### config.mk
export PLATFORM = asap7
export DESIGN_NAME = seek_timing_emulator
export DESIGN_NICKNAME = d
export VERILOG_FILES = /design/src/rtl/seek_timing_emulator.sv
export SDC_FILE = /design/constraint.sdc
export NUM_CORES = 1
export LEC_CHECK = 0
export BUFFER_PORTS_ARGS = -buffer_cell BUFx4_ASAP7_75t_R
export CAP_MARGIN = 20
export CORE_MARGIN = 0.5
export CORE_UTILIZATION = 45
export CORNER = WC
export CTS_BUF_LIST = BUFx4_ASAP7_75t_R
export DETAILED_ROUTE_END_ITERATION = 8
export SYNTH_ARGS = -nofsm -noshare
export SYNTH_HDL_FRONTEND = slang
export SYNTH_SLANG_ARGS = --single-unit
### constraint.sdc
# times in ps, capacitances in fF
create_clock -name clock -period 650 [get_ports clock]
set_input_delay 32.5 -clock clock [delete_from_list [all_inputs] [get_ports clock]]
set_output_delay 32.5 -clock clock [all_outputs]
set_load 5 [all_outputs]
### src/rtl/seek_timing_emulator.sv
// RK05 head-motion timing model: per-cylinder travel, settle, seek_done pulse on arrival.
// Defining SEEK_FAST_EN shrinks each travel and settle interval to a single us tick.
module seek_timing_emulator #(
  parameter int TICK_DIV   = 40,
  parameter int PER_CYL_US = 400,
  parameter int BASE_US    = 5000
) (
  input  logic       clock,
  input  logic       reset_L,
  input  logic       Selected_Ready,
  input  logic       seek_start,
  input  logic [7:0] Target_Cylinder,
  output logic [7:0] Current_Cylinder,
  output logic       seek_busy,
  output logic       seek_done,
  output logic       BUS_RWS_RDY_H,
  output logic       oncylinder_ind
);

`ifdef SEEK_FAST_EN
  localparam int PER_TICKS  = 1;
  localparam int BASE_TICKS = 1;
`else
  localparam int PER_TICKS  = PER_CYL_US;
  localparam int BASE_TICKS = BASE_US;
`endif

  localparam logic [5:0]  DIV_LAST  = 6'(TICK_DIV - 1);
  localparam logic [15:0] PER_LAST  = 16'(PER_TICKS - 1);
  localparam logic [15:0] BASE_LAST = 16'(BASE_TICKS - 1);

  typedef enum logic [2:0] {
    S_IDLE,
    S_CALC,
    S_MOVE,
    S_SETTLE,
    S_DONE
  } state_t;

  state_t      r_state;
  state_t      w_next;
  logic [5:0]  r_presc;
  logic [15:0] r_us;
  logic [7:0]  r_delta;
  logic        r_dir_up;

  logic        w_accept;
  logic        w_tick;
  logic        w_per_exp;
  logic        w_base_exp;
  logic        w_interval_end;
  logic        w_target_up;
  logic [7:0]  w_delta_in;

  assign w_accept       = seek_start && Selected_Ready && (Target_Cylinder <= 8'd202);
  assign w_tick         = (r_presc == DIV_LAST);
  assign w_per_exp      = w_tick && (r_us == PER_LAST);
  assign w_base_exp     = w_tick && (r_us == BASE_LAST);
  assign w_interval_end = ((r_state == S_MOVE) && w_per_exp) ||
                          ((r_state == S_SETTLE) && w_base_exp);
  assign w_target_up    = (Target_Cylinder > Current_Cylinder);
  assign w_delta_in     = w_target_up ? (Target_Cylinder - Current_Cylinder)
                                      : (Current_Cylinder - Target_Cylinder);

  always_comb begin
    w_next = r_state;
    case (r_state)
      S_IDLE:   if (w_accept) w_next = S_CALC;
      S_CALC:   w_next = (r_delta == 8'd0) ? S_DONE : S_MOVE;
      S_MOVE:   if (w_per_exp && (r_delta == 8'd1)) w_next = S_SETTLE;
      S_SETTLE: if (w_base_exp) w_next = S_DONE;
      S_DONE:   w_next = S_IDLE;
      default:  w_next = S_IDLE;
    endcase
    // Losing the drive mid-seek abandons the motion without an arrival pulse.
    if ((r_state != S_IDLE) && !Selected_Ready) w_next = S_IDLE;
  end

  always_ff @(posedge clock or negedge reset_L) begin
    if (!reset_L) begin
      r_state          <= S_IDLE;
      r_presc          <= 6'd0;
      r_us             <= 16'd0;
      r_delta          <= 8'd0;
      r_dir_up         <= 1'b0;
      Current_Cylinder <= 8'd0;
      seek_busy        <= 1'b0;
      seek_done        <= 1'b0;
      BUS_RWS_RDY_H    <= 1'b0;
      oncylinder_ind   <= 1'b1;
    end else begin
      r_state        <= w_next;
      seek_busy      <= (w_next != S_IDLE);
      seek_done      <= (w_next == S_DONE);
      BUS_RWS_RDY_H  <= Selected_Ready && (w_next == S_IDLE);
      oncylinder_ind <= (r_state == S_IDLE);
      case (r_state)
        S_IDLE: begin
          if (w_accept) begin
            r_delta  <= w_delta_in;
            r_dir_up <= w_target_up;
          end
        end
        S_CALC: begin
          r_presc <= 6'd0;
          r_us    <= 16'd0;
        end
        S_MOVE, S_SETTLE: begin
          if (w_tick) begin
            r_presc <= 6'd0;
            r_us    <= w_interval_end ? 16'd0 : r_us + 16'd1;
          end else begin
            r_presc <= r_presc + 6'd1;
          end
          // An abort sampled on the same edge as a step leaves the heads where they were.
          if ((r_state == S_MOVE) && w_per_exp && Selected_Ready) begin
            Current_Cylinder <= r_dir_up ? Current_Cylinder + 8'd1 : Current_Cylinder - 8'd1;
            r_delta          <= r_delta - 8'd1;
          end
        end
        default: ;
      endcase
    end
  end

endmodule

==> impl_metrics.ini, run 1 <==
[clock_tree]
htreeDepth = 2
cts_repair_resize_count = 0
cts_tree = built
cts.sinks = 45
clk-insertion-delay-late_ps = 84
clockRootBuffer = BUFx4
cts_max_path_buffers = 2
clkTransAtPathRegs_ps = 41
numCtsBuffers = 5

[sta]
setup_violations = 0
tightest_slew_ps = 166.0
maxSlewHeadroom_pct = 48.14
period_minus_slack_ps = 596.7
slew_viol_final = 0
tns_ps = 0
max_freq_mhz = 1676
timing.final.hold_violations = 0
setup_ws_ps = 53.28
period_share_pct = 91.80
grt_setup_unrepaired = no
finClkSkew_ps = 5.077

[die]
ios = 24
core-area_um2 = 106.9
die_area_um2 = 132.1
rows = 38
fp.dieH_um = 11.49
initial_core_util_pct = 46.33
fp.dieW_um = 11.49

[power_and_ir_drop]
clkPwrFrac_pct = 21.8
seq_power_share_pct = 39.8
vdd_drop_max_uv = 1334
pwr_density_cell_mw_per_mm2 = 2795
p_int_mw = 0.09723
switching_share_pct = 38.12
p_switching_mw = 0.06026
p_leak_nw = 594.4
pwr-share-comb_pct = 38.4

[synthesis]
synthSimpleGateAreaFrac_pct = 25.22
yosysTopAreaCell = DFFASRHQNx1
synthXorXnorAreaFrac_pct = 9.064
synth_common_cells = DFFASRHQNx1, INVx1, AO21x1
synthFlopType = DFFASRHQNx1
synth-seq-cells = 45
netlist_area_um2 = 49.54
synthAdderAreaFrac_pct = 2.560
post_synth.cell_area_avg_um2 = 0.1335
yosysTopAreaCellShare_pct = 34.43
synthArstFlopShare_pct = 100.0
synth_cell_types = 41
synth_compound_gate_area_share_pct = 21.95
ys_seq_area_share_pct = 34.43
synth.area.top_cells = DFFASRHQNx1, XNOR2x2, AO21x1, NAND2x1, XOR2x2
synth_cells = 371
synth.most_common_cell = DFFASRHQNx1
synth_comb_area_leader = simple AND/OR/NAND/NOR gates
ys_warn_count = 1

[final_layout]
insertedDiodeCount = 0
drive_gt1_share_pct = 32.13
synthToLayoutAreaGrowth_pct = 14.18
final_net_count = 459
finish.utilization_pct = 52.90

[setup_path]
critPathKind = reg2reg
worstReg2RegEnd = r_us[14]
cp_cell_sequence = OR3x1, OR4x2, OA21x2, OR5x2, OR4x1, NAND2x1, AND3x2
ff2ff_path_depth = 7
start_kind = flip-flop
crit_path_max_incr_delay_ps = 119
rrSetupSlack_ps = 53
r2r-start = r_presc[2]
crit_buf_inv = 0
critical-path-top-delay-family = simple AND/OR/NAND/NOR gates
critPathCaptureType = flip-flop
cp_max_fo = 9
slowest_stage = DFFASRHQNx1
worstPathArrival_ps = 655
critPathRequiredTime_ps = 708

[grt]
overflow = 0
grt_pass1_wl_mm = 1.503
grt_max_degree = 26
grt_usage_pct = 8.653
grt_pass1_vias = 3290

[drt]
finalWirelength_um = 921
wl_per_cell_um = 1.768
viasPerCell = 6.701
num_vias = 3491
drc = 0
drt_iter0_drc = 47
ant_nets = 0
drt_first_pass_iters = 2

[job]
max-cap-violations = 0

[placement]
pre_cts_ws_ps = 58.43
gp_congestion = 0.5417
io_buffer_count = 23
dpl.hpwl_um = 695.1

[worst_hold_path]
hold_end = BUS_RWS_RDY_H
hold_path.class = in2reg
hold_depth = 4
hold_start = Selected_Ready

[run_status]
outcome = completed
==> layout make-up <==
type | count | area, um^2
tie | 45 | 1.968
inverter | 43 | 1.881
sequential | 45 | 17.06
multi-input combinational | 264 | 29.13
clock inverter | 3 | 0.2187
tap | 76 | 2.216
fill | 606 | 50.36
timing repair buffer | 40 | 3.587
clock buffer | 5 | 0.5103
==> power by group through the flow <==
stage          registers, mW  logic [mW]  clock network, mW
2_1_floorplan         0.0645      0.0499                  0
3_3_place_gp          0.0643      0.0598                  0
3_5_place_dp          0.0643      0.0603                  0
4_1_cts               0.0629      0.0609             0.0355
5_1_grt               0.0637      0.0639             0.0374
6_report              0.0629      0.0606             0.0345
==> worst min-delay path, cell delays in order <==
cell	delay, ps
BUFx2	23
BUFx4	41
NAND2x1	19
NOR2x1	16
==> timing repair <==
action,in CTS,in global routing
setup buffers,0,0
hold buffers,5,0
hold endpoints to repair,46,0
==> flip-flops by register name (all words and copies together), names as in the netlist <==
register          flops
BUS_RWS_RDY_H         1
r_delta               8
r_state               3
r_presc               6
Current_Cylinder      8
r_dir_up              1
r_us                 16
oncylinder_ind        1
seek_busy             1
==> stage by stage <==
step | cells | power, mW | area [um^2] | hold WS, ps
6_report | 521 | 0.1581 | 56.57 | 20.98
5_1_grt | 521 | 0.1650 | 56.57 | 17.55
4_1_cts | 521 | 0.1593 | 56.57 | 18.61
3_5_place_dp | 508 | 0.1246 | 55.48 | 77.10
3_3_place_gp | 508 | 0.1242 | 55.48 | 76.85
2_1_floorplan | 415 | 0.1144 | 51.47 | -10.34
==> worst max path at each step <==
stage                          start    endpoint  slack [ps]  depth (start not counted)
after global routing         r_us[1]  r_delta[1]          33                          7
after CTS                 r_presc[2]    r_us[15]          54                          7
after global placement    r_presc[2]    r_us[14]          65                          7
final                     r_presc[2]    r_us[14]          53                          7
after detailed placement  r_presc[2]    r_us[14]          58                          7
after floorplan           r_presc[0]    r_us[14]          56                          8
==> cells by family (layout without fill, tap and decap cells) <==
logic type,after synthesis,in the layout
DFF,45,45
buffers and inverters,61,91
other,1,45
and+or+nand+nor,131,131
adders and majority gates,8,8
xor gates and xnor gates,28,28
AOI/OAI and AO/OA,97,97
==> cells in the final DEF, fill, tap and decap left out, drive strengths merged <==
master     count
AND2          19
AND3          20
AND4           6
AND5           3
AO21          29
AO211          2
AO22           3
AO221          3
AO32           5
AOI21          8
AOI211         3
AOI22          3
BUF           45
DFFASRHQN     45
FA             3
INV           46
MAJ            5
NAND2         23
NAND3          2
NOR2          10
NOR3           2
OA21          17
OA211          8
OAI21         15
OAI22          1
OR2           10
OR3           18
OR4           15
OR5            3
TIEHI         45
XNOR2         16
XOR2          12
==> metal layers <==
| layer | part of all wire, % | routed length, um | vias to the layer above | global-route usage [%] |
|---|---|---|---|---|
| M1 | - | - | 1385 | - |
| M2 | 39 | 360 | 1975 | 18.76 |
| M3 | 55 | 503 | 116 | 19.27 |
| M4 | 4.6 | 42 | 15 | 1.776 |
| M5 | 1.6 | 15 | 0 | 2.085 |
| M6 | 0 | 0 | 0 | 0 |
| M7 | 0 | 0 | - | 0 |
Power figures use the tool's default switching activity.
==> run 2, diff against run 1 <==
- CORE_MARGIN: 0.5 -> 3
==> run 2 against run 1 <==
  * Cell area decreased by 0.90%
  * Die area up 110%
  * Largest power group unchanged
  * Critical path depth is the same
  * First-iteration DRC count increased to 2.5 times the previous value
  * Sequential cell count stayed put
  * Routed wire length up 8.3%
  * Clock-buffer cell count is the same
  * Combinational power fell by 0.8%
==> impl_metrics.ini, run 2 (synthesis gave the netlist of run 1 again) <==
[run_status]
outcome = completed

[setup_path]
crit_path_max_incr_delay_ps = 123
start_kind = flip-flop
crit_buf_inv = 0
cp_cell_sequence = OR4x1, OR5x1, OR4x2, OR2x2, AND2x4, OR4x1, OA211x2
cp_max_fo = 11
slowest_stage = DFFASRHQNx1
critPathKind = reg2reg
critical-path-top-delay-family = simple AND/OR/NAND/NOR gates
cp_common_cell = OR4x1
critPathRequiredTime_ps = 729
worstPathArrival_ps = 683
critPathCaptureType = flip-flop

[sta]
tns_ps = 0
grt_setup_unrepaired = no
max_freq_mhz = 1654
finClkSkew_ps = 6.214
period_share_pct = 93.02
slew_viol_final = 0
setup_violations = 0
timing.final.hold_violations = 0
maxSlewHeadroom_pct = 50.01
setup_ws_ps = 45.37
tightest_slew_ps = 160.0
period_minus_slack_ps = 604.6

[final_layout]
finish.utilization_pct = 53.84
largest_reg_flops = 16
final_net_count = 454
most-common-layout-cells = DFFASRHQNx1, TIEHIx1, INVx1
synthToLayoutAreaGrowth_pct = 13.15
drive_gt1_share_pct = 31.21
insertedDiodeCount = 0
fin_area_um2 = 56.06
largest_register = r_us
top_regs = r_us (16), Current_Cylinder (8), r_delta (8)

[die]
die_area_um2 = 272.0
fp.dieW_um = 16.49
initial_core_util_pct = 47.58
core-area_um2 = 104.1
fp.dieH_um = 16.49
ios = 24
rows = 37

[power_and_ir_drop]
pwr_density_cell_mw_per_mm2 = 2784
vdd_drop_max_uv = 1253
p_leak_nw = 585.5

[grt]
use_m2_pct = 9.350
grt.busiest_layer = M2
use_m4_pct = 1.875
grtUsagem3_pct = 9.191
grt_max_degree = 43
grt_usage_pct = 4.463
grt_pass1_vias = 3169
overflow = 0
grt_pass1_wl_mm = 1.579

[placement]
gp_congestion = 0.5333
io_buffer_count = 23
pre_cts_ws_ps = 52.53
placed_area_um2 = 55.13
dpl.hpwl_um = 752.5

[drt]
num_vias = 3473
ant_nets = 0
wl_per_cell_um = 1.943
viasPerCell = 6.770
drt_iter0_drc = 119
drc = 0
drt_first_pass_iters = 2
finalWirelength_um = 997

[job]
max-cap-violations = 0

[clock_tree]
clkTransAtPathRegs_ps = 40
cts_max_path_buffers = 2
cts_tree = built
numCtsBuffers = 5
clk-insertion-delay-late_ps = 84
cts_repair_resize_count = 0
htreeDepth = 2
clockRootBuffer = BUFx4
cts.sinks = 45

[worst_hold_path]
hold_path.class = in2async
run 2: changes by cell type in the layout (fill, tap and decap cells not counted):
cell / change
INVx4: -1
BUFx2: -5
run 2: cell type report:
type	count	area [um^2]
tie cells	45	1.968
inverters	43	1.881
repair buffers	35	3.222
fillers	580	48.06
multi-input cells	264	29.13
well taps	74	2.158
clock inverters	2	0.1312
clock buffers	5	0.5103
flip-flops and latches	45	17.06
run 2: where the power goes:
group | leakage, nW | total (mW) | internal, mW | switching [mW]
registers | 94.4 | 0.0634 | 0.0549 | 0.00845
logic | 481 | 0.0601 | 0.0296 | 0.0300
clock network | 10.0 | 0.0325 | 0.0118 | 0.0208
total | 585 | 0.156 | 0.0963 | 0.0592
run 2: path summary, 6_finish.rpt:
check | from | end | slack (ps) | cells past startpoint
max | r_us[1] | r_delta[7] | 45 | 7
min | reset_L | r_us[6] | 20 | 3
max reg2reg | r_us[1] | r_delta[7] | 45 | 7
min in group clock | Selected_Ready | BUS_RWS_RDY_H | 22 | 4
max in group asynchronous | reset_L | r_us[15] | 527 | 4
min reg2reg | r_us[5] | r_us[5] | 90 | 1
run 2: repair_timing:
item / CTS / global route
hold endpoints to repair: 46 / 0
setup buffers: 0 / 0
hold buffers: 4 / 0
run 2: layer usage:
layer  up-vias  routed length [um]  part of all wire, %
M5           0                  21                  2.1
M6           0                   0                    0
M4          14                  88                  8.8
M2        1932                 370                   37
M3         153                 516                   52
M7           -                   0                    0
M1        1374                   -                    -
run 2: per-stage QoR:
stage	hold slack (ps)	cells	total power, mW
after floorplan	-10.34	415	0.1144
after global placement	76.50	502	0.1243
after detailed placement	77.73	502	0.1245
after CTS	18.64	513	0.1570
after global routing	17.82	513	0.1629
final	19.91	513	0.1561
run 2: tightest hold or removal path: stages:
cell,delay [ps]
BUFx2,19
BUFx2,23
BUFx4,80
==> run 3, diff against run 2 <==
- PLACE_DENSITY: default -> 0.63
- clock period: 650 -> 760 ps (I/O delays scaled with it)
==> run 3 against run 2 <==
  * Via count is 1.0% lower
  * First-iteration DRC count shrank 20%
  * Register-to-register slack improved by 99 ps
  * Setup slack gained 99 ps
  * Largest cell class unchanged
  * Highest routed layer unchanged
==> impl_metrics.ini, run 3 (synthesis gave the netlist of run 1 again) <==
[run_status]
outcome = completed

[setup_path]
critical-path-top-delay-family = simple AND/OR/NAND/NOR gates
cp_cell_sequence = OR4x1, OR5x1, OR4x2, OAI21x1, AND5x1, OR3x1
critPathKind = reg2reg
critPathCaptureType = flip-flop
crit_path_max_incr_delay_ps = 123
cp_max_fo = 16
slowest_stage = DFFASRHQNx1
crit_buf_inv = 0
critPathRequiredTime_ps = 816
start_kind = flip-flop
worstPathArrival_ps = 672

[sta]
maxSlewHeadroom_pct = 39.44
timing.final.hold_violations = 0
setup_violations = 0
grt_setup_unrepaired = no
tns_ps = 0
max_freq_mhz = 1624
period_minus_slack_ps = 615.9
slew_viol_final = 0
finClkSkew_ps = 7.646
period_share_pct = 81.04
tightest_slew_ps = 193.8

[clock_tree]
clkTransAtPathRegs_ps = 44
htreeDepth = 2
clockRootBuffer = BUFx4
ctsHoldBuffers = 2
cts_tree = built
clk-insertion-delay-late_ps = 84
cts_max_path_buffers = 2
cts_repair_resize_count = 0
numCtsBuffers = 5
postCtsSetupRepairBufs = 0
cts.sinks = 45

[final_layout]
final_net_count = 447
drive_gt1_share_pct = 30.25
multi_input_area_um2 = 29.13
largest_reg_flops = 16
fill_cells = 590
synthToLayoutAreaGrowth_pct = 12.30
most-common-layout-cells = DFFASRHQNx1, TIEHIx1, INVx1
seq_area_um2 = 17.06
top_regs = r_us (16), Current_Cylinder (8), r_delta (8)
largest_register = r_us
insertedDiodeCount = 0

[drt]
drt_iter0_drc = 95
finalWirelength_um = 961
wl_per_cell_um = 1.895
viasPerCell = 6.781
drt_first_pass_iters = 4
ant_nets = 0
drc = 0
num_vias = 3438

[worst_hold_path]
hold_path.class = in2async

[placement]
gp_congestion = 0.5400
dpl.hpwl_um = 740.5
io_buffer_count = 23

[power_and_ir_drop]
p_total_mw = 0.1337
p_int_mw = 0.08208
pwr_density_cell_mw_per_mm2 = 2403
p_switching_mw = 0.05103
switching_share_pct = 38.17
seq_power_share_pct = 41.6
pwr-share-comb_pct = 36.6
p_leak_nw = 576.0
vdd_drop_max_uv = 1045
clkPwrFrac_pct = 21.8

[die]
initial_core_util_pct = 47.58
rows = 37
die_area_um2 = 272.0
ios = 24
core-area_um2 = 104.1
fp.dieW_um = 16.49
fp.dieH_um = 16.49

[grt]
grt_max_degree = 46
grt_usage_pct = 4.310
overflow = 0
grt_pass1_wl_mm = 1.568
grt_pass1_vias = 3119

[job]
max-cap-violations = 0
-- run 3: metal layers --
layer	vias up	wire length [um]	global-route usage (%)
M1	1362	-	-
M2	1912	369	9.342
M3	150	475	8.760
M4	14	98	1.948
M5	0	18	0.8118
M6	0	0	0
M7	-	0	0
-- run 3: power by group through the flow --
stage / logic (mW) / registers [mW] / clock network [mW]
6_report: 0.0490 / 0.0556 / 0.0291
5_1_grt: 0.0517 / 0.0562 / 0.0316
4_1_cts: 0.0490 / 0.0555 / 0.0301
3_5_place_dp: 0.0487 / 0.0568 / 0
3_3_place_gp: 0.0485 / 0.0567 / 0
2_1_floorplan: 0.0427 / 0.0552 / 0
-- run 3: per-stage QoR --
step	area, um^2	worst slack, ps	std cells	hold WS (ps)	util [%]
2_1_floorplan	51.47	166.2	415	-4.842	-
3_3_place_gp	54.69	161.1	496	82.46	52.53
3_5_place_dp	54.69	153.5	496	82.57	52.53
4_1_cts	55.56	147.6	506	3.179	53.37
5_1_grt	55.64	122.8	507	23.52	53.44
6_report	55.64	144.1	507	21.46	53.44
-- run 3: worst paths after layout --
kind	from	to	slack, ps	depth (start not counted)
setup / recovery	r_us[1]	r_delta[1]	144	6
hold / removal	reset_L	r_us[13]	21	3
setup reg to reg	r_us[1]	r_delta[1]	144	6
hold reg to reg	r_us[5]	r_us[5]	90	1
max in group asynchronous	reset_L	oncylinder_ind	649	3
min in group clock	Selected_Ready	BUS_RWS_RDY_H	25	4
-- run 3: worst min-delay path, delay by kind of cell --
| kind | cells | cell delay (ps) |
|---|---|---|
| buf+inv | 3 | 124 |
-- run 3: layout make-up --
class                           count  share of cell area, %
Multi-Input combinational cell    264                  52.36
Sequential cell                    45                  30.66
Tap cell                           74                  3.878
Clock buffer                        5                 0.9172
Timing Repair Buffer               28                  4.874
Inverter                           43                  3.381
Tie cell                           45                  3.538
Clock inverter                      3                 0.3931
